Note: the PDK is modified. The flow below ran on IHP SG13G2 with a modified .lib file, in which the cells' delays, pin capacitances and power were randomly rescaled. The results are therefore not those of the original IHP SG13G2. The other PDK files (.lef, .gds, wire RC) are unchanged.

File: config.mk
export PLATFORM = ihp-sg13g2
export DESIGN_NAME = arq_frame_sender
export DESIGN_NICKNAME = d
export VERILOG_FILES = /design/src/rtl/arq_frame_sender.sv
export SDC_FILE = /design/constraint.sdc
export NUM_CORES = 1
export LEC_CHECK = 0
export BUFFER_PORTS_ARGS = -buffer_cell sg13g2_buf_2
export CAP_MARGIN = 10
export CORE_UTILIZATION = 55
export DETAILED_ROUTE_END_ITERATION = 10
export HOLD_SLACK_MARGIN = 0.03
export LIB_FILES = /design/modified/sg13g2_stdcell_typ_1p20V_25C.lib
export PLACE_DENSITY = 0.75
export SYNTH_ARGS = -nofsm -noshare
export SYNTH_HDL_FRONTEND = slang
export SYNTH_SLANG_ARGS = --single-unit
export TNS_END_PERCENT = 5
File: constraint.sdc
create_clock -name i_clk -period 4.7 [get_ports i_clk]
set_clock_uncertainty 0.2 [all_clocks]
set_input_delay 0.235 -clock i_clk [delete_from_list [all_inputs] [get_ports i_clk]]
set_output_delay 0.235 -clock i_clk [all_outputs]
set_load 0.05 [all_outputs]
File: src/rtl/arq_frame_sender.sv
// Packs a byte stream into F6 28 + payload + CRC-8 frames, sends them 8N1 and optionally waits for ACK.
// Build macro SENDER_CORRUPT_EN adds i_corrupt_en, which flips bit 0 of payload[0] on a frame's first send.
module arq_frame_sender #(
  parameter int unsigned CLK_DIV     = 868,
  parameter int unsigned PYLD_LEN    = 16,
  parameter int unsigned MAX_RETRY   = 3,
  parameter int unsigned TIMEOUT_CYC = 1000000
) (
  input  logic       i_clk,
  input  logic       i_rst,
  input  logic [7:0] i_pyld_data,
  input  logic       i_pyld_data_valid,
  output logic       o_pyld_data_req,
  input  logic       i_arq_en,
`ifdef SENDER_CORRUPT_EN
  input  logic       i_corrupt_en,
`endif
  output logic [7:0] o_crc_val,
  output logic       o_otn_rx_data,
  input  logic       i_otn_tx_ack,
  output logic       o_send_complete,
  output logic       o_retrans_req,
  output logic       o_fail
);

  localparam int unsigned CNT_W  = $clog2(CLK_DIV);
  localparam int unsigned BYTE_W = $clog2(PYLD_LEN + 3);
  localparam int unsigned TO_W   = $clog2(TIMEOUT_CYC + 1);
  localparam int unsigned IDX_W  = (PYLD_LEN > 1) ? $clog2(PYLD_LEN) : 1;
  localparam int unsigned BUF_D  = 2 ** IDX_W;

  localparam logic [1:0] S_IDLE = 2'd0;
  localparam logic [1:0] S_LOAD = 2'd1;
  localparam logic [1:0] S_SEND = 2'd2;
  localparam logic [1:0] S_WAIT = 2'd3;

  logic [1:0]        state_q, state_n;
  logic [BYTE_W-1:0] byte_idx_q, byte_idx_n;
  logic [3:0]        bit_idx_q, bit_idx_n;
  logic [CNT_W-1:0]  clk_cnt_q, clk_cnt_n;
  logic [TO_W-1:0]   to_cnt_q, to_cnt_n;
  logic [3:0]        retry_q, retry_n;
  logic              arq_q, arq_n;
  logic [7:0]        crc_acc_q, crc_acc_n;
  logic [7:0]        crc_val_n;
  logic              line_n, done_n, retrans_n, fail_n;
  logic              ack_s1_q, ack_s2_q, ack_d_q;
  logic              ack_edge_c, wr_en_c;
  logic [7:0]        tx_byte_c;
  logic [7:0]        buf_q [0:BUF_D-1];
`ifdef SENDER_CORRUPT_EN
  logic              corrupt_q, corrupt_n;
`endif

  function automatic logic [7:0] crc8_byte(input logic [7:0] crc, input logic [7:0] data);
    logic [7:0] c;
    c = crc ^ data;
    for (int i = 0; i < 8; i++) c = c[7] ? ((c << 1) ^ 8'h07) : (c << 1);
    return c;
  endfunction

  assign ack_edge_c = ack_s2_q & ~ack_d_q;

  // Byte currently on the wire: FAS, buffered payload, then the latched CRC
  always_comb begin
    tx_byte_c = o_crc_val;
    if (byte_idx_q == BYTE_W'(0))                 tx_byte_c = 8'hF6;
    else if (byte_idx_q == BYTE_W'(1))            tx_byte_c = 8'h28;
    else if (byte_idx_q < BYTE_W'(PYLD_LEN + 2))  tx_byte_c = buf_q[IDX_W'(byte_idx_q - BYTE_W'(2))];
`ifdef SENDER_CORRUPT_EN
    if (corrupt_q && byte_idx_q == BYTE_W'(2)) tx_byte_c[0] = ~tx_byte_c[0];
`endif
  end

  always_comb begin
    state_n    = state_q;
    byte_idx_n = byte_idx_q;
    bit_idx_n  = bit_idx_q;
    clk_cnt_n  = clk_cnt_q;
    to_cnt_n   = to_cnt_q;
    retry_n    = retry_q;
    arq_n      = arq_q;
    crc_acc_n  = crc_acc_q;
    crc_val_n  = o_crc_val;
    line_n     = o_otn_rx_data;
    done_n     = 1'b0;
    retrans_n  = 1'b0;
    fail_n     = 1'b0;
    wr_en_c    = 1'b0;
`ifdef SENDER_CORRUPT_EN
    corrupt_n  = corrupt_q;
`endif
    case (state_q)
      S_IDLE: begin
        if (i_pyld_data_valid) begin
          state_n    = S_LOAD;
          arq_n      = i_arq_en;
          retry_n    = '0;
          crc_acc_n  = '0;
          byte_idx_n = '0;
        end
      end
      S_LOAD: begin
        if (i_pyld_data_valid) begin
          wr_en_c   = 1'b1;
          crc_acc_n = crc8_byte(crc_acc_q, i_pyld_data);
          if (byte_idx_q == BYTE_W'(PYLD_LEN - 1)) begin
            crc_val_n  = crc8_byte(crc_acc_q, i_pyld_data);
            state_n    = S_SEND;
            byte_idx_n = '0;
            bit_idx_n  = '0;
            clk_cnt_n  = '0;
            line_n     = 1'b0;
`ifdef SENDER_CORRUPT_EN
            corrupt_n  = i_corrupt_en;
`endif
          end else begin
            byte_idx_n = byte_idx_q + BYTE_W'(1);
          end
        end
      end
      S_SEND: begin
        if (clk_cnt_q == CNT_W'(CLK_DIV - 1)) begin
          clk_cnt_n = '0;
          if (bit_idx_q == 4'd9) begin
            bit_idx_n = '0;
            if (byte_idx_q == BYTE_W'(PYLD_LEN + 2)) begin
              byte_idx_n = '0;
              line_n     = 1'b1;
`ifdef SENDER_CORRUPT_EN
              corrupt_n  = 1'b0;
`endif
              if (arq_q) begin
                state_n  = S_WAIT;
                to_cnt_n = '0;
              end else begin
                state_n = S_IDLE;
                done_n  = 1'b1;
              end
            end else begin
              byte_idx_n = byte_idx_q + BYTE_W'(1);
              line_n     = 1'b0;
            end
          end else begin
            bit_idx_n = bit_idx_q + 4'd1;
            line_n    = (bit_idx_q < 4'd8) ? tx_byte_c[bit_idx_q[2:0]] : 1'b1;
          end
        end else begin
          clk_cnt_n = clk_cnt_q + CNT_W'(1);
        end
      end
      default: begin
        // ACK wins over a timeout expiring in the same cycle
        if (ack_edge_c) begin
          state_n  = S_IDLE;
          done_n   = 1'b1;
          to_cnt_n = '0;
        end else if (to_cnt_q == TO_W'(TIMEOUT_CYC - 1)) begin
          to_cnt_n = '0;
          if (retry_q < 4'(MAX_RETRY)) begin
            retry_n    = retry_q + 4'd1;
            retrans_n  = 1'b1;
            state_n    = S_SEND;
            byte_idx_n = '0;
            bit_idx_n  = '0;
            clk_cnt_n  = '0;
            line_n     = 1'b0;
          end else begin
            fail_n  = 1'b1;
            state_n = S_IDLE;
          end
        end else begin
          to_cnt_n = to_cnt_q + TO_W'(1);
        end
      end
    endcase
  end

  always_ff @(posedge i_clk or posedge i_rst) begin
    if (i_rst) begin
      state_q         <= S_IDLE;
      byte_idx_q      <= '0;
      bit_idx_q       <= '0;
      clk_cnt_q       <= '0;
      to_cnt_q        <= '0;
      retry_q         <= '0;
      arq_q           <= 1'b0;
      crc_acc_q       <= '0;
      o_crc_val       <= '0;
      o_otn_rx_data   <= 1'b1;
      o_pyld_data_req <= 1'b0;
      o_send_complete <= 1'b0;
      o_retrans_req   <= 1'b0;
      o_fail          <= 1'b0;
      ack_s1_q        <= 1'b0;
      ack_s2_q        <= 1'b0;
      ack_d_q         <= 1'b0;
`ifdef SENDER_CORRUPT_EN
      corrupt_q       <= 1'b0;
`endif
    end else begin
      state_q         <= state_n;
      byte_idx_q      <= byte_idx_n;
      bit_idx_q       <= bit_idx_n;
      clk_cnt_q       <= clk_cnt_n;
      to_cnt_q        <= to_cnt_n;
      retry_q         <= retry_n;
      arq_q           <= arq_n;
      crc_acc_q       <= crc_acc_n;
      o_crc_val       <= crc_val_n;
      o_otn_rx_data   <= line_n;
      o_pyld_data_req <= (state_n == S_LOAD);
      o_send_complete <= done_n;
      o_retrans_req   <= retrans_n;
      o_fail          <= fail_n;
      ack_s1_q        <= i_otn_tx_ack;
      ack_s2_q        <= ack_s1_q;
      ack_d_q         <= ack_s2_q;
`ifdef SENDER_CORRUPT_EN
      corrupt_q       <= corrupt_n;
`endif
    end
  end

  // Retransmit buffer; contents are only meaningful after a full load
  always_ff @(posedge i_clk) begin
    if (wr_en_c) buf_q[IDX_W'(byte_idx_q)] <= i_pyld_data;
  end

endmodule

File: ihp-sg13g2_excerpts/config.mk
# From ihp-sg13g2/config.mk (excerpt)
# The design's config.mk overrides what is set with ?=.
export DONT_USE_CELLS += \
sg13g2_lgcp_1 \
sg13g2_sighold \
sg13g2_slgcp_1 \
sg13g2_dfrbp_2
export IO_PLACER_V ?= Metal2
export IO_PLACER_H ?= Metal3
export MIN_ROUTING_LAYER    ?= Metal2
export MAX_ROUTING_LAYER    ?= Metal5
File: ihp-sg13g2_excerpts/tech.lef
# From ihp-sg13g2/lef/sg13g2_tech.lef (excerpt)
LAYER Metal2
  TYPE ROUTING ;
  DIRECTION VERTICAL ;
  PITCH 0.48 ;
  WIDTH 0.20 ;
END Metal2
LAYER Metal3
  TYPE ROUTING ;
  DIRECTION HORIZONTAL ;
  PITCH 0.42 ;
  WIDTH 0.20 ;
END Metal3
LAYER Metal4
  TYPE ROUTING ;
  DIRECTION VERTICAL ;
  PITCH 0.48 ;
  WIDTH 0.20 ;
END Metal4
LAYER Metal5
  TYPE ROUTING ;
  DIRECTION HORIZONTAL ;
  PITCH 0.42 ;
  WIDTH 0.20 ;
END Metal5
# From ihp-sg13g2/lef/sg13g2_stdcell.lef (excerpt)
SITE CoreSite
  CLASS CORE ;
  SIZE 0.48 BY 3.78 ;
END CoreSite
File: ihp-sg13g2_excerpts/setRC.tcl
# From ihp-sg13g2/setRC.tcl (excerpt)
# kohm/um and pF/um, for estimates until the routed wires are extracted.
set_layer_rc -layer Metal2 -resistance 2.53519E-03 -capacitance 1.69121E-04
set_layer_rc -layer Metal3 -resistance 1.54329E-03 -capacitance 1.82832E-04
set_layer_rc -layer Metal4 -resistance 6.31424E-04 -capacitance 1.66454E-04
set_layer_rc -layer Metal5 -resistance 6.84051E-04 -capacitance 8.57431E-05
set_wire_rc -signal -resistance 2.07259E-03 -capacitance 1.73072E-04
set_wire_rc -clock -resistance 2.48603E-03 -capacitance 1.44812E-04
File: ihp-sg13g2_excerpts/modified/cells.lib
/* modified .lib: these are not the original PDK's values */
/* An excerpt, not the whole library; the values are the modified ones that the flow read. It holds,
   for a selection of cell families, the type with the most total area after synthesis of the first
   run. It also covers part of the worst setup path after layout of the first run. Delay tables are
   given for some arcs of that path, cut to the rows and columns near its slews and loads. The other
   tables are samples, cut to their first index points. Other cells, attributes and tables are
   omitted. */
/* /design/modified/sg13g2_stdcell_typ_1p20V_25C.lib (modified) */
library (sg13g2_stdcell_typ_1p20V_25C) {
  delay_model : table_lookup;
  capacitive_load_unit (1,pf);
  leakage_power_unit : "1pW";
  time_unit : "1ns";
  voltage_unit : "1V";
  input_threshold_pct_fall : 50;
  input_threshold_pct_rise : 50;
  nom_voltage : 1.2;
  output_threshold_pct_fall : 50;
  output_threshold_pct_rise : 50;
  slew_lower_threshold_pct_fall : 20;
  slew_lower_threshold_pct_rise : 20;
  slew_upper_threshold_pct_fall : 80;
  slew_upper_threshold_pct_rise : 80;
  power_lut_template (POWER_7x7ds1) {
    variable_1 : input_transition_time;
    variable_2 : total_output_net_capacitance;
  }
  lu_table_template (TIMING_DELAY_7x7ds1) {
    variable_1 : input_net_transition;
    variable_2 : total_output_net_capacitance;
  }
  power_lut_template (passive_POWER_7x1ds1) {
    variable_1 : input_transition_time;
  }
  cell (sg13g2_a21oi_1) {
    area : 9.072;
    cell_leakage_power : 180.874;
    pin (Y) {
      direction : "output";
      function : "!((A1*A2)+B1)";
      max_capacitance : 0.3;
      timing () {
        related_pin : "A1";
        timing_sense : negative_unate;
        timing_type : combinational;
        cell_fall (TIMING_DELAY_7x7ds1) {
          index_1 ("0.0186, 0.0966, 0.174, 0.3294");
          index_2 ("0.001, 0.0234");
          values ( \
            "0.0386975, 0.131591", \
            "0.0672599, 0.172761", \
            "0.085129, 0.208971", \
            "0.109882, 0.266317" \
          );
        }
      }
    }
    pin (A1) {
      direction : "input";
      capacitance : 0.00382768;
    }
    pin (A2) {
      direction : "input";
      capacitance : 0.00387285;
    }
    pin (B1) {
      direction : "input";
      capacitance : 0.00365543;
    }
  }
  cell (sg13g2_and2_1) {
    area : 9.072;
    cell_leakage_power : 227.056;
    pin (X) {
      direction : "output";
      function : "(A*B)";
      max_capacitance : 0.3;
      timing () {
        related_pin : "A";
        timing_sense : positive_unate;
        timing_type : combinational;
        cell_rise (TIMING_DELAY_7x7ds1) {
          index_1 ("0.0186, 0.0966");
          index_2 ("0.001, 0.0234, 0.039");
          values ( \
            "0.0497231, 0.101311, 0.134089", \
            "0.0738654, 0.126184, 0.158904" \
          );
        }
      }
    }
    pin (A) {
      direction : "input";
      capacitance : 0.0029748;
    }
    pin (B) {
      direction : "input";
      capacitance : 0.00296726;
    }
  }
  cell (sg13g2_buf_1) {
    area : 7.2576;
    pin (X) {
      direction : "output";
      function : "A";
      max_capacitance : 0.3;
      timing () {
        related_pin : "A";
        timing_sense : positive_unate;
        timing_type : combinational;
        cell_rise (TIMING_DELAY_7x7ds1) {
          index_1 ("0.0186, 0.0966, 0.174, 0.3294");
          index_2 ("0.001, 0.0234, 0.039, 0.0648, 0.108");
          values ( \
            "0.0621261, 0.144144, 0.198614, 0.288524, 0.438711", \
            "0.103718, 0.186535, 0.241094, 0.330862, 0.48128", \
            "0.129735, 0.213474, 0.267929, 0.357849, 0.508065", \
            "0.166135, 0.25338, 0.307732, 0.397246, 0.547286" \
          );
        }
      }
    }
    pin (A) {
      direction : "input";
      capacitance : 0.00264817;
    }
  }
  cell (sg13g2_buf_2) {
    area : 9.072;
    cell_leakage_power : 326.781;
    pin (X) {
      direction : "output";
      function : "A";
      max_capacitance : 0.6;
    }
    pin (A) {
      direction : "input";
      capacitance : 0.00306453;
    }
  }
  cell (sg13g2_dfrbpq_1) {
    area : 48.9888;
    cell_leakage_power : 1148.66;
    pin (Q) {
      direction : "output";
      function : "IQ";
      max_capacitance : 0.3;
      timing () {
        related_pin : "CLK";
        timing_sense : non_unate;
        timing_type : rising_edge;
        cell_rise (TIMING_DELAY_7x7ds1) {
          index_1 ("0.0186, 0.0966");
          index_2 ("0.001, 0.0234, 0.039");
          values ( \
            "0.211021, 0.299101, 0.357577", \
            "0.261742, 0.350598, 0.409231" \
          );
        }
      }
    }
    pin (CLK) {
      direction : "input";
      capacitance : 0.00296356;
      internal_power () {
        rise_power (passive_POWER_7x1ds1) {
          index_1 ("0.0186, 0.0966");
          values ( \
            "0.0114887, 0.0110869" \
          );
        }
      }
    }
    pin (D) {
      direction : "input";
      capacitance : 0.00151899;
    }
    pin (RESET_B) {
      direction : "input";
      capacitance : 0.00544273;
    }
    ff (IQ,IQN) {
      clear : "RESET_B'";
      clocked_on : "CLK";
      next_state : "D";
    }
  }
  cell (sg13g2_inv_1) {
    area : 5.4432;
    cell_leakage_power : 137.977;
    pin (Y) {
      direction : "output";
      function : "!(A)";
      max_capacitance : 0.3;
      timing () {
        related_pin : "A";
        timing_sense : negative_unate;
        timing_type : combinational;
        cell_rise (TIMING_DELAY_7x7ds1) {
          index_1 ("0.0186, 0.0966");
          index_2 ("0.001, 0.0234, 0.039");
          values ( \
            "0.0234438, 0.0967825, 0.146076", \
            "0.0454101, 0.145212, 0.19647" \
          );
        }
      }
    }
    pin (A) {
      direction : "input";
      capacitance : 0.00278143;
    }
  }
  cell (sg13g2_mux2_1) {
    area : 18.144;
    cell_leakage_power : 497.605;
    pin (X) {
      direction : "output";
      function : "(!S*A0)+(S*A1)";
      max_capacitance : 0.3;
      timing () {
        related_pin : "A0";
        timing_sense : positive_unate;
        timing_type : combinational;
        cell_fall (TIMING_DELAY_7x7ds1) {
          index_1 ("0.0186, 0.0966");
          index_2 ("0.001, 0.0234, 0.039");
          values ( \
            "0.121482, 0.21452, 0.261366", \
            "0.160979, 0.25538, 0.30246" \
          );
        }
      }
      internal_power () {
        related_pin : "S";
        rise_power (POWER_7x7ds1) {
          index_1 ("0.0186, 0.0966, 0.174");
          index_2 ("0.001, 0.0234");
          values ( \
            "0.0109829, 0.0114434", \
            "0.0108724, 0.0113095", \
            "0.0108346, 0.0111861" \
          );
        }
      }
    }
    pin (A0) {
      direction : "input";
      capacitance : 0.0035591;
    }
    pin (A1) {
      direction : "input";
      capacitance : 0.0036923;
    }
    pin (S) {
      direction : "input";
      capacitance : 0.0064644;
    }
  }
  cell (sg13g2_nand2_1) {
    area : 7.2576;
    cell_leakage_power : 116.994;
    pin (Y) {
      direction : "output";
      function : "!(A*B)";
      max_capacitance : 0.3;
      timing () {
        related_pin : "A";
        timing_sense : negative_unate;
        timing_type : combinational;
        cell_rise (TIMING_DELAY_7x7ds1) {
          index_1 ("0.0186, 0.0966, 0.174");
          index_2 ("0.001, 0.0234");
          values ( \
            "0.0168113, 0.0642766", \
            "0.0323421, 0.0958396", \
            "0.0400927, 0.120848" \
          );
        }
      }
    }
    pin (A) {
      direction : "input";
      capacitance : 0.00360741;
    }
    pin (B) {
      direction : "input";
      capacitance : 0.00372265;
    }
  }
  cell (sg13g2_nor2_1) {
    area : 7.2576;
    cell_leakage_power : 101.167;
    pin (Y) {
      direction : "output";
      function : "!(A+B)";
      max_capacitance : 0.3;
    }
    pin (A) {
      direction : "input";
      capacitance : 0.00367922;
    }
    pin (B) {
      direction : "input";
      capacitance : 0.00353206;
    }
  }
  cell (sg13g2_nor4_1) {
    area : 10.8864;
    pin (Y) {
      direction : "output";
      function : "!(A+B+C+D)";
      max_capacitance : 0.3;
      timing () {
        related_pin : "B";
        timing_sense : negative_unate;
        timing_type : combinational;
        cell_rise (TIMING_DELAY_7x7ds1) {
          index_1 ("0.0186, 0.0966, 0.174");
          index_2 ("0.001, 0.0234");
          values ( \
            "0.106534, 0.362703", \
            "0.130594, 0.387943", \
            "0.146683, 0.408107" \
          );
        }
      }
    }
    pin (A) {
      direction : "input";
      capacitance : 0.00361397;
    }
    pin (B) {
      direction : "input";
      capacitance : 0.00363363;
    }
    pin (C) {
      direction : "input";
      capacitance : 0.00359652;
    }
    pin (D) {
      direction : "input";
      capacitance : 0.00342743;
    }
  }
  cell (sg13g2_o21ai_1) {
    area : 9.072;
    cell_leakage_power : 262.145;
    pin (Y) {
      direction : "output";
      function : "!((A1+A2)*B1)";
      max_capacitance : 0.3;
      timing () {
        related_pin : "A1";
        timing_sense : negative_unate;
        timing_type : combinational;
        cell_rise (TIMING_DELAY_7x7ds1) {
          index_1 ("0.0186, 0.0966, 0.174");
          index_2 ("0.001, 0.0234");
          values ( \
            "0.0608258, 0.203501", \
            "0.086767, 0.232989", \
            "0.103634, 0.258226" \
          );
        }
      }
      internal_power () {
        related_pin : "B1";
        rise_power (POWER_7x7ds1) {
          index_1 ("0.0186, 0.0966, 0.174");
          index_2 ("0.001, 0.0234, 0.039");
          values ( \
            "0.00165709, 0.00215961, 0.00215215", \
            "0.00150703, 0.00192866, 0.00196679", \
            "0.00165211, 0.00178712, 0.00192054" \
          );
        }
      }
    }
    pin (A1) {
      direction : "input";
      capacitance : 0.00316926;
    }
    pin (A2) {
      direction : "input";
      capacitance : 0.00314016;
    }
    pin (B1) {
      direction : "input";
      capacitance : 0.00301705;
    }
  }
  cell (sg13g2_or2_1) {
    area : 9.072;
    cell_leakage_power : 222.896;
    pin (X) {
      direction : "output";
      function : "(A+B)";
      max_capacitance : 0.3;
    }
    pin (A) {
      direction : "input";
      capacitance : 0.00311063;
    }
    pin (B) {
      direction : "input";
      capacitance : 0.00289437;
    }
  }
  cell (sg13g2_or4_1) {
    area : 14.5152;
    pin (X) {
      direction : "output";
      function : "(A+B+C+D)";
      max_capacitance : 0.3;
      timing () {
        related_pin : "C";
        timing_sense : positive_unate;
        timing_type : combinational;
        cell_rise (TIMING_DELAY_7x7ds1) {
          index_1 ("0.0966, 0.174");
          index_2 ("0.001, 0.0234, 0.039");
          values ( \
            "0.0852983, 0.141514, 0.177775", \
            "0.107031, 0.164305, 0.200511" \
          );
        }
      }
    }
    pin (A) {
      direction : "input";
      capacitance : 0.00326069;
    }
    pin (B) {
      direction : "input";
      capacitance : 0.00314641;
    }
    pin (C) {
      direction : "input";
      capacitance : 0.00310513;
    }
    pin (D) {
      direction : "input";
      capacitance : 0.00300169;
    }
  }
  cell (sg13g2_tiehi) {
    area : 7.2576;
    cell_leakage_power : 135.875;
    pin (L_HI) {
      direction : "output";
      function : "1";
    }
  }
  cell (sg13g2_xnor2_1) {
    area : 14.5152;
    cell_leakage_power : 301.889;
    pin (Y) {
      direction : "output";
      function : "!(A^B)";
      max_capacitance : 0.3;
      timing () {
        related_pin : "A";
        timing_sense : non_unate;
        timing_type : combinational;
        cell_rise (TIMING_DELAY_7x7ds1) {
          index_1 ("0.0186, 0.0966");
          index_2 ("0.001, 0.0234, 0.039");
          values ( \
            "0.0598357, 0.205057, 0.303982", \
            "0.0901316, 0.240441, 0.339767" \
          );
        }
      }
    }
    pin (A) {
      direction : "input";
      capacitance : 0.00562179;
    }
    pin (B) {
      direction : "input";
      capacitance : 0.00508831;
    }
  }
}
(results with the modified .lib)
* Word level (Yosys, flattened, before mapping)
Memories as Yosys holds them, arrays and structs flattened.
Index checks and enable logic that the tools add are counted.
W data, S select, Z words.
** Word-level totals
- Register bits :: 70
- Memory bits (writable) :: 128
- Bits of input ports :: 13
- Memories :: 1
** Memory list
- buf_q :: depth 16, bits a word 8, read ports 1, clocked after memory_dff 0, wr ports 1, RTL line 50 : logic [7:0] buf_q [0:BUF_D-1];
** Cells by class
- Add/subtract/negate cells :: 6
- $lt $le $gt $ge :: 4
- Equal/unequal tests :: 19
- Mux-type cells :: 92
- Bitwise logic cells :: 14
- Reductions and logical operators :: 20
** Operators by type and width (number)
- $mux W20 :: 6
- $mux W10 :: 6
- $mux W5 :: 9
- $mux W4 :: 11
- $mux W8 :: 5
- $pmux W20 S2 :: 1
- $pmux W10 S3 :: 1
- $mux W1 :: 27
- $mux W3 :: 8
- $not A3 Y3 :: 8
- $add A20 B1 Y20 const B :: 1
- $eq A20 B20 Y1 const B :: 1
- $mux W2 :: 10
- $pmux W8 S2 :: 1
- $pmux W5 S3 :: 1
- $ne A2 B2 Y1 const B :: 7
- $reduce_and A7 Y1 :: 2
- $pmux W4 S3 :: 1
- $add A10 B1 Y10 const B :: 1
- $eq A10 B10 Y1 const B :: 1
- $reduce_and A5 Y1 :: 2
- $add A4 B1 Y4 const B :: 2
- $pmux W4 S2 :: 1
- $reduce_bool A4 Y1 :: 2
- 31 further kinds :: 40

* Logic depth before layout (Yosys ltp)
Gate-level depths: netlist of the first run.
- Depth after elaboration :: 19
- Mapped depth :: 12

* Least setup slack after synthesis of the first run
Ideal clock, no wire load.
- Kind :: flip-flop to flip-flop
- Start :: register to_cnt_q[0]
- End :: register to_cnt_q[19]
- Arrival time :: 1584 ps
- Slack :: 2752 ps
- Cell stages (with the launch flop) :: 13
- Buffers on the path :: 4
- Clock period less this slack :: 1948 ps
- Cell sequence :: dfrbpq_1 buf_8 and4_1 buf_8 nand4_1 nor4_2 and3_2 buf_8 and4_1 buf_8 a21oi_2 o21ai_1 o21ai_1
** On the way
- Cells in the longest elaborated chain, start to end :: 4
- Elaborated cells between the ends (all ways) :: 5
** Ends and longest elaborated chain
- start, declared :: RTL line 41 : logic [TO_W-1:0] to_cnt_q, to_cnt_n;
- start signal, assigned :: RTL line 206 : to_cnt_q <= to_cnt_n;
- $add A20 B1 Y20 or $eq A20 B20 Y1 (tied branches) :: RTL line 173, 158
- $mux W20 * :: RTL line 158 : end else if (to_cnt_q == TO_W'(TIMEOUT_CYC - 1)) begin
- $mux W20 * :: RTL line 154 : if (ack_edge_c) begin
- $pmux W20 S2 * :: RTL line 93 : case (state_q)
Every way passes the cells marked *; elsewhere a longest branch is shown, timed or not.
A chain may end at the register's enable or synchronous reset.

* Worst setup path in the final report of the first run
- Start :: register byte_idx_q[1]
- End :: register o_otn_rx_data
** On the way
- Cells in the longest elaborated chain, start to end :: 11
- Elaborated cells between the ends (all ways) :: 19
** Ends and longest elaborated chain
- start, declared :: RTL line 38 : logic [BYTE_W-1:0] byte_idx_q, byte_idx_n;
- start signal, assigned :: RTL line 203 : byte_idx_q <= byte_idx_n;
- $sub A4 B2 Y4 :: RTL line 69 : else if (byte_idx_q < BYTE_W'(PYLD_LEN + 2)) tx_byte_c = buf_q[IDX_W'(byte_idx_q - BYTE_W'(2))];
- $mem_v2 Z16 W8
- $mux W8 :: RTL line 69
- $mux W8 :: RTL line 68 : else if (byte_idx_q == BYTE_W'(1)) tx_byte_c = 8'h28;
- $mux W8 :: RTL line 67 : if (byte_idx_q == BYTE_W'(0)) tx_byte_c = 8'hF6;
- $bmux W1 S3 :: RTL line 146 : line_n = (bit_idx_q < 4'd8) ? tx_byte_c[bit_idx_q[2:0]] : 1'b1;
- $mux W1 (implied by the code) :: RTL line 146
- $mux W1 :: RTL line 146
- $mux W1 :: RTL line 125 : if (bit_idx_q == 4'd9) begin
- $mux W1 :: RTL line 123 : if (clk_cnt_q == CNT_W'(CLK_DIV - 1)) begin
- $pmux W1 S3 :: RTL line 93
- end signal, assigned :: RTL line 211 : o_otn_rx_data <= line_n;
- end, declared :: RTL line 19 : output logic o_otn_rx_data,
Several ways; a longest one is shown, not always the timed one. The select of a mux whose other input is x is not followed.

* The excerpt's cells in the synthesized netlist of the first run
** Instances and area
- dfrbpq_1 :: number 198, area 9699.8 µm²
- mux2_1 :: number 141, area 2558.3 µm²
- o21ai_1 :: number 89, area 807.4 µm²
- nor2_1 :: number 68, area 493.5 µm²
- nand2_1 :: number 66, area 479.0 µm²
- a21oi_1 :: number 48, area 435.5 µm²
- xnor2_1 :: number 24, area 348.4 µm²
- buf_2 :: number 37, area 335.7 µm²
- buf_1 :: number 31, area 225.0 µm²
- inv_1 :: number 23, area 125.2 µm²
- nor4_1 :: number 11, area 119.8 µm²
- and2_1 :: number 12, area 108.9 µm²
- or2_1 :: number 9, area 81.6 µm²
- or4_1 :: number 5, area 72.6 µm²
- tiehi :: number 1, area 7.3 µm²
- other types (21) :: number 182, area 2666.7 µm²
- total :: number 945, area 18564.4 µm²

* Cell delays on the worst setup path of the routed design of the first run
Loads are pin plus wire capacitance. Wire resistance can move a delay away from a plain table lookup.
** Launch
- Kind :: flip-flop to flip-flop
- Clock arrival at the launching flip-flop :: 0.5171 ns
** Arcs
- dfrbpq_1 :: arc CLK to Q, edges rise to rise, input wire delay 0.0000 ns, input transition 0.0384 ns, fanout 3, output load 0.0158 pF, cell delay 0.2822 ns, arrival at the output 0.7994 ns
- buf_1 :: arc A to X, edges rise to rise, input wire delay 0.0002 ns, input transition 0.0978 ns, fanout 7, output load 0.0351 pF, cell delay 0.2276 ns, arrival at the output 1.0272 ns
- buf_1 :: arc A to X, edges rise to rise, input wire delay 0.0005 ns, input transition 0.1860 ns, fanout 8, output load 0.0310 pF, cell delay 0.2428 ns, arrival at the output 1.2704 ns
- buf_1 :: arc A to X, edges rise to rise, input wire delay 0.0004 ns, input transition 0.1658 ns, fanout 6, output load 0.0782 pF, cell delay 0.4002 ns, arrival at the output 1.6710 ns
- mux4_1 :: arc S0 to X, edges rise to fall, input wire delay 0.0018 ns, input transition 0.4020 ns, fanout 1, output load 0.0050 pF, cell delay 0.4052 ns, arrival at the output 2.0780 ns
- mux2_1 :: arc A0 to X, edges fall to fall, input wire delay 0.0000 ns, input transition 0.0640 ns, fanout 1, output load 0.0117 pF, cell delay 0.1890 ns, arrival at the output 2.2671 ns
- nor2_1 :: arc B to Y, edges fall to rise, input wire delay 0.0003 ns, input transition 0.0742 ns, fanout 1, output load 0.0070 pF, cell delay 0.0857 ns, arrival at the output 2.3530 ns
- or4_1 :: arc C to X, edges rise to rise, input wire delay 0.0001 ns, input transition 0.1018 ns, fanout 1, output load 0.0041 pF, cell delay 0.0945 ns, arrival at the output 2.4477 ns
- a21oi_1 :: arc B1 to Y, edges rise to fall, input wire delay 0.0000 ns, input transition 0.0253 ns, fanout 1, output load 0.0057 pF, cell delay 0.0348 ns, arrival at the output 2.4824 ns
- nor4_1 :: arc C to Y, edges fall to rise, input wire delay 0.0001 ns, input transition 0.0645 ns, fanout 1, output load 0.0050 pF, cell delay 0.1532 ns, arrival at the output 2.6357 ns
- a21oi_1 :: arc A1 to Y, edges rise to fall, input wire delay 0.0000 ns, input transition 0.1387 ns, fanout 1, output load 0.0046 pF, cell delay 0.0954 ns, arrival at the output 2.7312 ns
- nor4_1 :: arc B to Y, edges fall to rise, input wire delay 0.0000 ns, input transition 0.0644 ns, fanout 1, output load 0.0021 pF, cell delay 0.1332 ns, arrival at the output 2.8644 ns
** At the end point
- Arrival time :: 2.8645 ns
- Required time :: 4.8396 ns
- Slack :: 1.9752 ns

(results with the modified .lib)
==> flow_metrics.env, run 1 <==
export IMPL_status="finished, violations left"
export IMPL_violations="max-fanout violations"
export IMPL_start_util=0.558
export IMPL_hold_class="flop to flop"
export IMPL_antenna_found_initial=0
export IMPL_path_clk_slew_ns=0.04
export IMPL_wl_metal4_um=1400
export IMPL_synth_area_mm2=0.0186
export IMPL_syn_to_final_growth_pct=13.8
export IMPL_p_int_mw=5.51
export IMPL_ys_flop_type="dfrbpq_1"
export IMPL_synth_area_leaders="dfrbpq_1, mux2_1, o21ai_1, mux4_1, nor2_1"
export IMPL_layout_common_cells="dfrbpq_1, mux2_1, tiehi, o21ai_1, buf_1"
export IMPL_power_leakage_nw=2020
export IMPL_seq_area_frac_synth=0.522
export IMPL_metal3WireLength_um=14600
export IMPL_h_tree_depth=5
export IMPL_holdPathStages=0
export IMPL_cts_root_buffer="buf_8"
export IMPL_die_area_mm2=0.0478
export IMPL_setup_ws_ns=1.98
export IMPL_max_slew_worst_pin_slew_ns=0.981
export IMPL_r2r_start="byte_idx_q[1]$_DFFE_PP0P_"
export IMPL_dr_pass1_iters=5
export IMPL_r2r_end="o_otn_rx_data$_DFFE_PP1P_"
export IMPL_insertion_delay_ns=0.52
export IMPL_yosysTopAreaCell="dfrbpq_1"
export IMPL_synth_top_cell_area_share=0.522
export IMPL_synthDistinctLibCells=36
export IMPL_layout_min_cycle_time_ns=2.72
export IMPL_period_share=0.580
export IMPL_drive_gt1_frac=0.0755
export IMPL_viasPerCell=6.49
export IMPL_regToRegSetupSlack_ns=1.98
export IMPL_dr_total_vias=7482
export IMPL_syn_avg_cell_area_um2=19.6
export IMPL_reg2reg_depth=11
export IMPL_routabilityCongestion=0.490
export IMPL_combinationalPowerShare=0.295
export IMPL_mostFrequentLayoutCell="dfrbpq_1"
export IMPL_vdd_drop_max_mv=5.00
export IMPL_final_hold_viol_count=0
export IMPL_grt_usage=0.0928
export IMPL_cts_buffers=49
export IMPL_arrival_ns=2.86
export IMPL_cts_resized=0
export IMPL_fin_nets=1161
export IMPL_grt_max_degree=17
export IMPL_grt_pass1_wl_um=51100
export IMPL_synth_cells=945
export IMPL_rsz0062_at_grt="false"
export IMPL_die_w_um=219
export IMPL_die_y_um=219
export IMPL_critPathCapture="o_otn_rx_data$_DFFE_PP1P_"
export IMPL_start_kind="flop"
export IMPL_worstSetupPathType="flop to flop"
export IMPL_worstSetupStartpoint="byte_idx_q[1]$_DFFE_PP0P_"
export IMPL_ant_nets=0
export IMPL_route_detailed_drc=0
export IMPL_yosys_warnings=1
export IMPL_ioPinCount=26
export IMPL_dpl_hpwl_um=23900
export IMPL_num_tap_cells=0
export IMPL_wl_per_cell_um=28.7
export IMPL_tns_ns=0
export IMPL_cp_end_kind="flop"
export IMPL_grt_pass1_vias=7352
export IMPL_max_clock_path_buffers=3
export IMPL_ys_seq_elements=198
export IMPL_clock_sinks=198
export IMPL_p_sw_frac=0.264
export IMPL_rows=48
export IMPL_io_buffers=25
export IMPL_drtIter0Drc=474
export IMPL_slew_headroom=0.609
export IMPL_cts_tree="built"
export IMPL_power_density_mw_per_mm2=355
export IMPL_seq_power_share=0.486
export IMPL_routed_wirelength_um=33100
export IMPL_wl_metal2_um=17100
export IMPL_diodes=0
export IMPL_worstPathRequired_ns=4.84
export IMPL_setup_viol=0
export IMPL_crit_fanout=8
export IMPL_fmax_ghz=0.367
export IMPL_finalPower_mw=7.49
export IMPL_place_ws_ns=2.04
export IMPL_clock_power_share=0.219
export IMPL_drv_cap=0
export IMPL_drv_fanout=1
export IMPL_grt_overflow=0
export IMPL_fillCellCount=1565
export IMPL_coreArea_mm2=0.0333
export IMPL_p_sw_mw=1.98
export IMPL_slew_violations=0
-- timing repair --
action	in CTS	in global routing
hold buffers	13	0
endpoints found under the setup margin	0	0
hold endpoints to repair	48	0
setup buffers	0	0
-- kinds of logic after synthesis --
| group | after synthesis | share of synthesized area |
|---|---|---|
| other | 1 | 0.000391 |
| flip-flops | 198 | 0.522 |
| AND/OR/NAND/NOR | 278 | 0.132 |
| buffers and inverters | 108 | 0.0546 |
| AO/OA/AOI/OAI | 167 | 0.0870 |
| XOR/XNOR | 32 | 0.0250 |
| multiplexers | 161 | 0.179 |
-- power groups by stage --
stage               logic [mW]  registers [mW]  clock network [mW]
floorplan                 1.78            3.59                   0
finish                    2.21            3.64                1.64
CTS                       2.18            3.64                1.65
detailed placement        2.15            3.67                   0
global route              2.36            3.69                1.73
global placement          2.13            3.65                   0
-- sequential cells by signal, summed over array words and instances, names as in the netlist, 2 cells and up --
signal      count
bit_idx_q       4
buf_q         128
byte_idx_q      5
clk_cnt_q      10
crc_acc_q       8
o_crc_val       8
retry_q         4
state_q         2
to_cnt_q       20
-- synthesized netlist by cell type (all sizes together) (19+ instances only) --
cell type,instances
xnor2,24
o21ai,89
inv,23
nor3,19
a21oi,49
mux4,20
nand3,25
nor2,68
mux2,141
nand2,66
dfrbpq,198
buf,85
-- area by class of cell --
class / instances / area, um^2 / area share
sequential: 198 / 9700 / 0.459
inverter: 23 / 125 / 0.00593
tie: 128 / 929 / 0.0440
clock buffer: 55 / 1560 / 0.0738
multi-input combinational: 638 / 7840 / 0.371
timing repair buffer: 110 / 963 / 0.0456
-- worst min path at each step --
stage	start	end	slack (ns)
4_1_cts	ack_s1_q$_DFF_PP0_	ack_s2_q$_DFF_PP0_	0.06
5_1_grt	ack_s1_q$_DFF_PP0_	ack_s2_q$_DFF_PP0_	0.07
2_1_floorplan	ack_s1_q$_DFF_PP0_	ack_s2_q$_DFF_PP0_	0.05
3_3_place_gp	ack_s1_q$_DFF_PP0_	ack_s2_q$_DFF_PP0_	0.05
6_report	ack_s1_q$_DFF_PP0_	ack_s2_q$_DFF_PP0_	0.06
3_5_place_dp	ack_s1_q$_DFF_PP0_	ack_s2_q$_DFF_PP0_	0.05
-- through the flow --
step / std cells / area, um^2 / utilization / hold slack, ns
global placement: 1084 / 19300 / 0.582 / 0.0517
global route: 1152 / 21100 / 0.635 / 0.0696
CTS: 1152 / 21100 / 0.635 / 0.0646
floorplan: 1072 / 19500 / - / 0.0507
finish: 1152 / 21100 / 0.635 / 0.0641
detailed placement: 1084 / 19300 / 0.582 / 0.0516
-- routing by layer --
metal | vias to the layer above | global-route usage | share of wire
Metal4 | 0 | 0.00267 | 0.042
Metal5 | - | 0 | 0
Metal2 | 3491 | 0.233 | 0.52
Metal1 | 3772 | - | -
Metal3 | 219 | 0.145 | 0.44
-- critical path: stages, from the launching register on --
cell      delay, ns
dfrbpq_1       0.28
buf_1          0.23
buf_1          0.24
buf_1          0.40
mux4_1         0.41
mux2_1         0.19
nor2_1         0.09
or4_1          0.09
a21oi_1        0.03
nor4_1         0.15
a21oi_1        0.10
nor4_1         0.13
(Power assumes the default switching activity.)
==> run 2, diff against run 1 <==
--- a/config.mk
+++ b/config.mk
@@ -11,7 +11,7 @@
 export DETAILED_ROUTE_END_ITERATION = 10
 export HOLD_SLACK_MARGIN = 0.03
 export LIB_FILES = /design/modified/sg13g2_stdcell_typ_1p20V_25C.lib
-export PLACE_DENSITY = 0.75
+export PLACE_DENSITY = 0.78
 export SYNTH_ARGS = -nofsm -noshare
 export SYNTH_HDL_FRONTEND = slang
 export SYNTH_SLANG_ARGS = --single-unit
==> constraint.sdc (replaced) <==
create_clock -name i_clk -period 2.4 [get_ports i_clk]
set_clock_uncertainty 0.2 [all_clocks]
set_input_delay 0.12 -clock i_clk [delete_from_list [all_inputs] [get_ports i_clk]]
set_output_delay 0.12 -clock i_clk [all_outputs]
set_load 0.05 [all_outputs]
(results with the modified .lib)
==> flow_metrics.env, run 2 (synthesis gave the netlist of run 1 again) <==
export IMPL_p_sw_frac=0.267
export IMPL_power_density_mw_per_mm2=690
export IMPL_arrival_ns=2.38
export IMPL_cts_buffers=49
export IMPL_top_register="buf_q"
export IMPL_ioPinCount=26
export IMPL_post_cts_setup_buffers=0
export IMPL_fin_nets=1200
export IMPL_path_clk_slew_ns=0.04
export IMPL_coreArea_mm2=0.0333
export IMPL_reg_top3="buf_q: 128 flops, to_cnt_q: 20 flops, clk_cnt_q: 10 flops"
export IMPL_finalPower_mw=14.9
export IMPL_cts_tree="built"
export IMPL_combinationalPowerShare=0.301
export IMPL_layout_cells_non_filler=1191
export IMPL_h_tree_depth=5
export IMPL_dr_total_vias=7720
export IMPL_fmax_ghz=0.449
export IMPL_slew_headroom=0.817
export IMPL_insertion_delay_ns=0.53
export IMPL_multiInputGateArea_mm2=0.00784
export IMPL_grt_pass1_wl_um=53500
export IMPL_final_hold_viol_count=0
export IMPL_cp_end_kind="flop"
export IMPL_seq_power_share=0.483
export IMPL_rows=48
export IMPL_layout_min_cycle_time_ns=2.23
export IMPL_reg2reg_depth=7
export IMPL_worstSetupPathType="flop to flop"
export IMPL_setup_viol=0
export IMPL_drv_cap=0
export IMPL_status="finished, violations left"
export IMPL_ant_nets=0
export IMPL_start_util=0.558
export IMPL_routed_wirelength_um=34300
export IMPL_dpl_hpwl_um=25200
export IMPL_largest_register_ffs=128
export IMPL_die_y_um=219
export IMPL_worstPathRequired_ns=2.55
export IMPL_p_int_mw=10.9
export IMPL_tns_ns=0
export IMPL_seq_area_mm2=0.00970
export IMPL_r2r_start="byte_idx_q[1]$_DFFE_PP0P_"
export IMPL_slew_violations=0
export IMPL_diodes=0
export IMPL_min_delay_start="ack_s1_q$_DFF_PP0_"
export IMPL_die_w_um=219
export IMPL_wl_per_cell_um=28.8
export IMPL_syn_to_final_growth_pct=16.1
export IMPL_drtIter0Drc=444
export IMPL_num_tap_cells=0
export IMPL_grt_max_degree=17
export IMPL_grt_usage=0.0964
export IMPL_vdd_drop_max_mv=19.2
export IMPL_max_slew_worst_pin_slew_ns=0.459
export IMPL_regToRegSetupSlack_ns=0.17
export IMPL_r2r_end="buf_q[13][1]$_DFFE_PP_"
export IMPL_hold_buffers=13
export IMPL_drv_fanout=1
export IMPL_dp_cells=1123
export IMPL_max_clock_path_buffers=3
export IMPL_period_share=0.927
export IMPL_min_to="ack_s2_q$_DFF_PP0_"
export IMPL_violations="max-fanout violations"
export IMPL_crit_fanout=8
export IMPL_clock_power_share=0.217
export IMPL_cts_root_buffer="buf_8"
export IMPL_rsz0062_at_grt="false"
export IMPL_start_kind="flop"
export IMPL_p_sw_mw=3.97
export IMPL_mostFrequentLayoutCell="dfrbpq_1"
export IMPL_fillCellCount=1515
export IMPL_holdPathStages=0
export IMPL_die_area_mm2=0.0478
export IMPL_power_leakage_nw=1970
export IMPL_routabilityCongestion=0.499
export IMPL_grt_pass1_vias=7823
export IMPL_dr_pass1_iters=4
export IMPL_antenna_found_initial=0
export IMPL_viasPerCell=6.48
export IMPL_layout_common_cells="dfrbpq_1, mux2_1, tiehi, o21ai_1, buf_1"
export IMPL_hold_class="flop to flop"
export IMPL_cts_resized=0
export IMPL_route_detailed_drc=0
export IMPL_io_buffers=25
export IMPL_grt_overflow=0
export IMPL_drive_gt1_frac=0.0949
export IMPL_clock_sinks=198
[run 2: critical path: stages, from the launching register on]
cell	delay, ns
dfrbpq_1	0.37
buf_8	0.19
inv_1	0.13
buf_1	0.22
nand2_1	0.20
nor2_1	0.19
buf_1	0.29
mux2_1	0.26
[run 2: per-stage QoR]
| stage | instance area, um^2 | util | setup slack [ns] | hold slack [ns] |
|---|---|---|---|---|
| finish | 21600 | 0.648 | 0.174 | 0.0644 |
| floorplan | 19500 | - | 0.227 | -0.0365 |
| global placement | 19800 | 0.595 | 0.257 | 0.0419 |
| global route | 21600 | 0.648 | 0.0372 | 0.0805 |
| CTS | 21600 | 0.648 | 0.204 | 0.0645 |
| detailed placement | 19800 | 0.595 | 0.240 | 0.0427 |
[run 2: layout make-up]
cell class | instances | area share
multi-input cells | 638 | 0.364
clock buffers | 55 | 0.0723
tie cells | 128 | 0.0431
repair buffers | 149 | 0.0651
flip-flops and latches | 198 | 0.450
inverters | 23 | 0.00581
[run 2: power groups by stage]
stage	registers, mW	logic, mW	clock network (mW)
2_1_floorplan	7.03	3.49	0
3_3_place_gp	7.19	4.28	0
3_5_place_dp	7.21	4.35	0
4_1_cts	7.18	4.42	3.23
5_1_grt	7.27	4.79	3.38
6_report	7.18	4.47	3.22
[run 2: metal layers]
layer | vias to the layer above | track usage | routed length (um)
Metal5 | - | 0 | 10
Metal4 | 2 | 0.00267 | 1760
Metal3 | 266 | 0.143 | 14200
Metal2 | 3603 | 0.252 | 18300
Metal1 | 3849 | - | -
[run 2: worst max path at each step]
| stage | start | to | cells after the start |
|---|---|---|---|
| 2_1_floorplan | i_rst | ack_d_q$_DFF_PP0_ | 1 |
| 3_3_place_gp | byte_idx_q[1]$_DFFE_PP0P_ | o_otn_rx_data$_DFFE_PP1P_ | 10 |
| 3_5_place_dp | byte_idx_q[1]$_DFFE_PP0P_ | o_otn_rx_data$_DFFE_PP1P_ | 10 |
| 4_1_cts | byte_idx_q[0]$_DFFE_PP0P_ | o_otn_rx_data$_DFFE_PP1P_ | 8 |
| 5_1_grt | byte_idx_q[1]$_DFFE_PP0P_ | o_otn_rx_data$_DFFE_PP1P_ | 9 |
| 6_report | byte_idx_q[1]$_DFFE_PP0P_ | buf_q[13][1]$_DFFE_PP_ | 7 |
==> run 3, diff against run 2 <==
--- a/config.mk
+++ b/config.mk
@@ -12,6 +12,7 @@
 export HOLD_SLACK_MARGIN = 0.03
 export LIB_FILES = /design/modified/sg13g2_stdcell_typ_1p20V_25C.lib
 export PLACE_DENSITY = 0.78
+export RECOVER_POWER = 50
 export SYNTH_ARGS = -nofsm -noshare
 export SYNTH_HDL_FRONTEND = slang
 export SYNTH_SLANG_ARGS = --single-unit
(results with the modified .lib)
==> flow_metrics.env, run 3 (synthesis gave the netlist of run 1 again) <==
export IMPL_start_util=0.558
export IMPL_drv_fanout=1
export IMPL_final_cell_area_mm2=0.0215
export IMPL_worstSetupPathType="flop to flop"
export IMPL_path_cells="buf_8, buf_1, buf_1, mux4_1, mux4_1, nand2_1, a21oi_1, nor4_1"
export IMPL_tns_ns=0
export IMPL_grt_usage=0.0964
export IMPL_holdPathStages=0
export IMPL_hold_class="flop to flop"
export IMPL_dr_pass1_iters=5
export IMPL_rows=48
export IMPL_clock_sinks=198
export IMPL_reg2reg_depth=8
export IMPL_die_area_mm2=0.0478
export IMPL_dpl_hpwl_um=25200
export IMPL_ant_nets=0
export IMPL_grt_pass1_wl_um=53500
export IMPL_syn_to_final_growth_pct=15.9
export IMPL_setup_ws_ns=0.0974
export IMPL_route_detailed_drc=0
export IMPL_arrival_ns=2.43
export IMPL_largest_register_ffs=128
export IMPL_insertion_delay_ns=0.53
export IMPL_period_share=0.959
export IMPL_drtIter0Drc=375
export IMPL_place_ws_ns=0.240
export IMPL_wl_per_cell_um=28.8
export IMPL_ioPinCount=26
export IMPL_cts_buffers=49
export IMPL_dr_total_vias=7725
export IMPL_start_kind="flop"
export IMPL_crit_slowest_cell="mux4_1"
export IMPL_cts_root_buffer="buf_8"
export IMPL_crit_fanout=8
export IMPL_layout_min_cycle_time_ns=2.30
export IMPL_slew_headroom=0.815
export IMPL_worstPathRequired_ns=2.53
export IMPL_post_cts_setup_buffers=0
export IMPL_max_clock_path_buffers=3
export IMPL_max_slew_worst_pin_slew_ns=0.463
export IMPL_reg_top3="buf_q: 128 flops, to_cnt_q: 20 flops, clk_cnt_q: 10 flops"
export IMPL_diodes=0
export IMPL_slew_violations=0
export IMPL_mostFrequentLayoutCell="dfrbpq_1"
export IMPL_worst_path_largest_cell_delay_ns=0.39
export IMPL_power_leakage_nw=1970
export IMPL_grt_max_degree=17
export IMPL_fin_nets=1200
export IMPL_die_w_um=219
export IMPL_power_density_mw_per_mm2=690
export IMPL_regToRegSetupSlack_ns=0.1
export IMPL_routabilityCongestion=0.499
export IMPL_fillCellCount=1523
export IMPL_fmax_ghz=0.434
export IMPL_final_hold_viol_count=0
export IMPL_cts_tree="built"
export IMPL_h_tree_depth=5
export IMPL_grt_pass1_vias=7823
export IMPL_routed_wirelength_um=34300
export IMPL_layout_common_cells="dfrbpq_1, mux2_1, tiehi, buf_1, o21ai_1"
export IMPL_antenna_found_initial=0
export IMPL_path_clk_slew_ns=0.04
export IMPL_io_buffers=25
export IMPL_drv_cap=0
export IMPL_setup_viol=0
export IMPL_top_register="buf_q"
export IMPL_grt_overflow=0
export IMPL_drive_gt1_frac=0.0772
export IMPL_multiInputGateArea_mm2=0.00784
export IMPL_vdd_drop_max_mv=19.3
export IMPL_viasPerCell=6.49
export IMPL_die_y_um=219
export IMPL_status="finished, violations left"
export IMPL_cp_end_kind="flop"
export IMPL_rsz0062_at_grt="false"
export IMPL_cts_resized=0
export IMPL_seq_area_mm2=0.00970
export IMPL_hold_ws_ns=0.0641
export IMPL_violations="max-fanout violations"
export IMPL_placed_cell_area_mm2=0.0198
export IMPL_coreArea_mm2=0.0333
export IMPL_num_tap_cells=0
run 3: worst max-delay path, delay by kind of cell, from the launching register on:
family                 cells  cell delay, ns
multiplexers               2            0.68
flip-flops                 1            0.33
buffers and inverters      3            0.68
AO/OA/AOI/OAI              1            0.06
AND/OR/NAND/NOR            2            0.17
run 3: per-stage QoR:
step	utilization	total power, mW	instances
final	0.647	14.8	1191
after global routing	0.647	15.4	1191
after CTS	0.648	14.8	1191
after detailed placement	0.595	11.6	1123
after global placement	0.595	11.5	1122
after floorplan	-	10.5	1072
run 3: final cells by class:
type / instances / share of cell area
flip-flops and latches: 198 / 0.451
repair buffers: 149 / 0.0629
multi-input cells: 638 / 0.365
inverters: 23 / 0.00582
tie cells: 128 / 0.0432
clock buffers: 55 / 0.0725
run 3: metal layers:
metal / global-route usage / up-vias / wire length, um
Metal1: - / 3844 / -
Metal2: 0.252 / 3608 / 18500
Metal3: 0.143 / 269 / 14100
Metal4: 0.00267 / 4 / 1670
Metal5: 0 / - / 22
run 3: final timing paths:
kind,from,end
worst min register to register,ack_s1_q$_DFF_PP0_,ack_s2_q$_DFF_PP0_
worst max-delay path,byte_idx_q[0]$_DFFE_PP0P_,o_otn_rx_data$_DFFE_PP1P_
worst min-delay path,ack_s1_q$_DFF_PP0_,ack_s2_q$_DFF_PP0_
max in group asynchronous,i_rst,bit_idx_q[3]$_DFFE_PP0P_
worst max register to register,byte_idx_q[0]$_DFFE_PP0P_,o_otn_rx_data$_DFFE_PP1P_
min in group asynchronous,i_rst,to_cnt_q[3]$_DFFE_PP0P_
run 3: report_power, final:
group	internal, mW	switching, mW	total, mW
clock	2.12	1.09	3.22
sequential	6.51	0.671	7.18
combinational	2.24	2.20	4.44
run 3: what timing repair did:
action	in CTS	in global routing
endpoints found under the setup margin	0	0
hold endpoints to repair	104	0
hold buffers	13	0
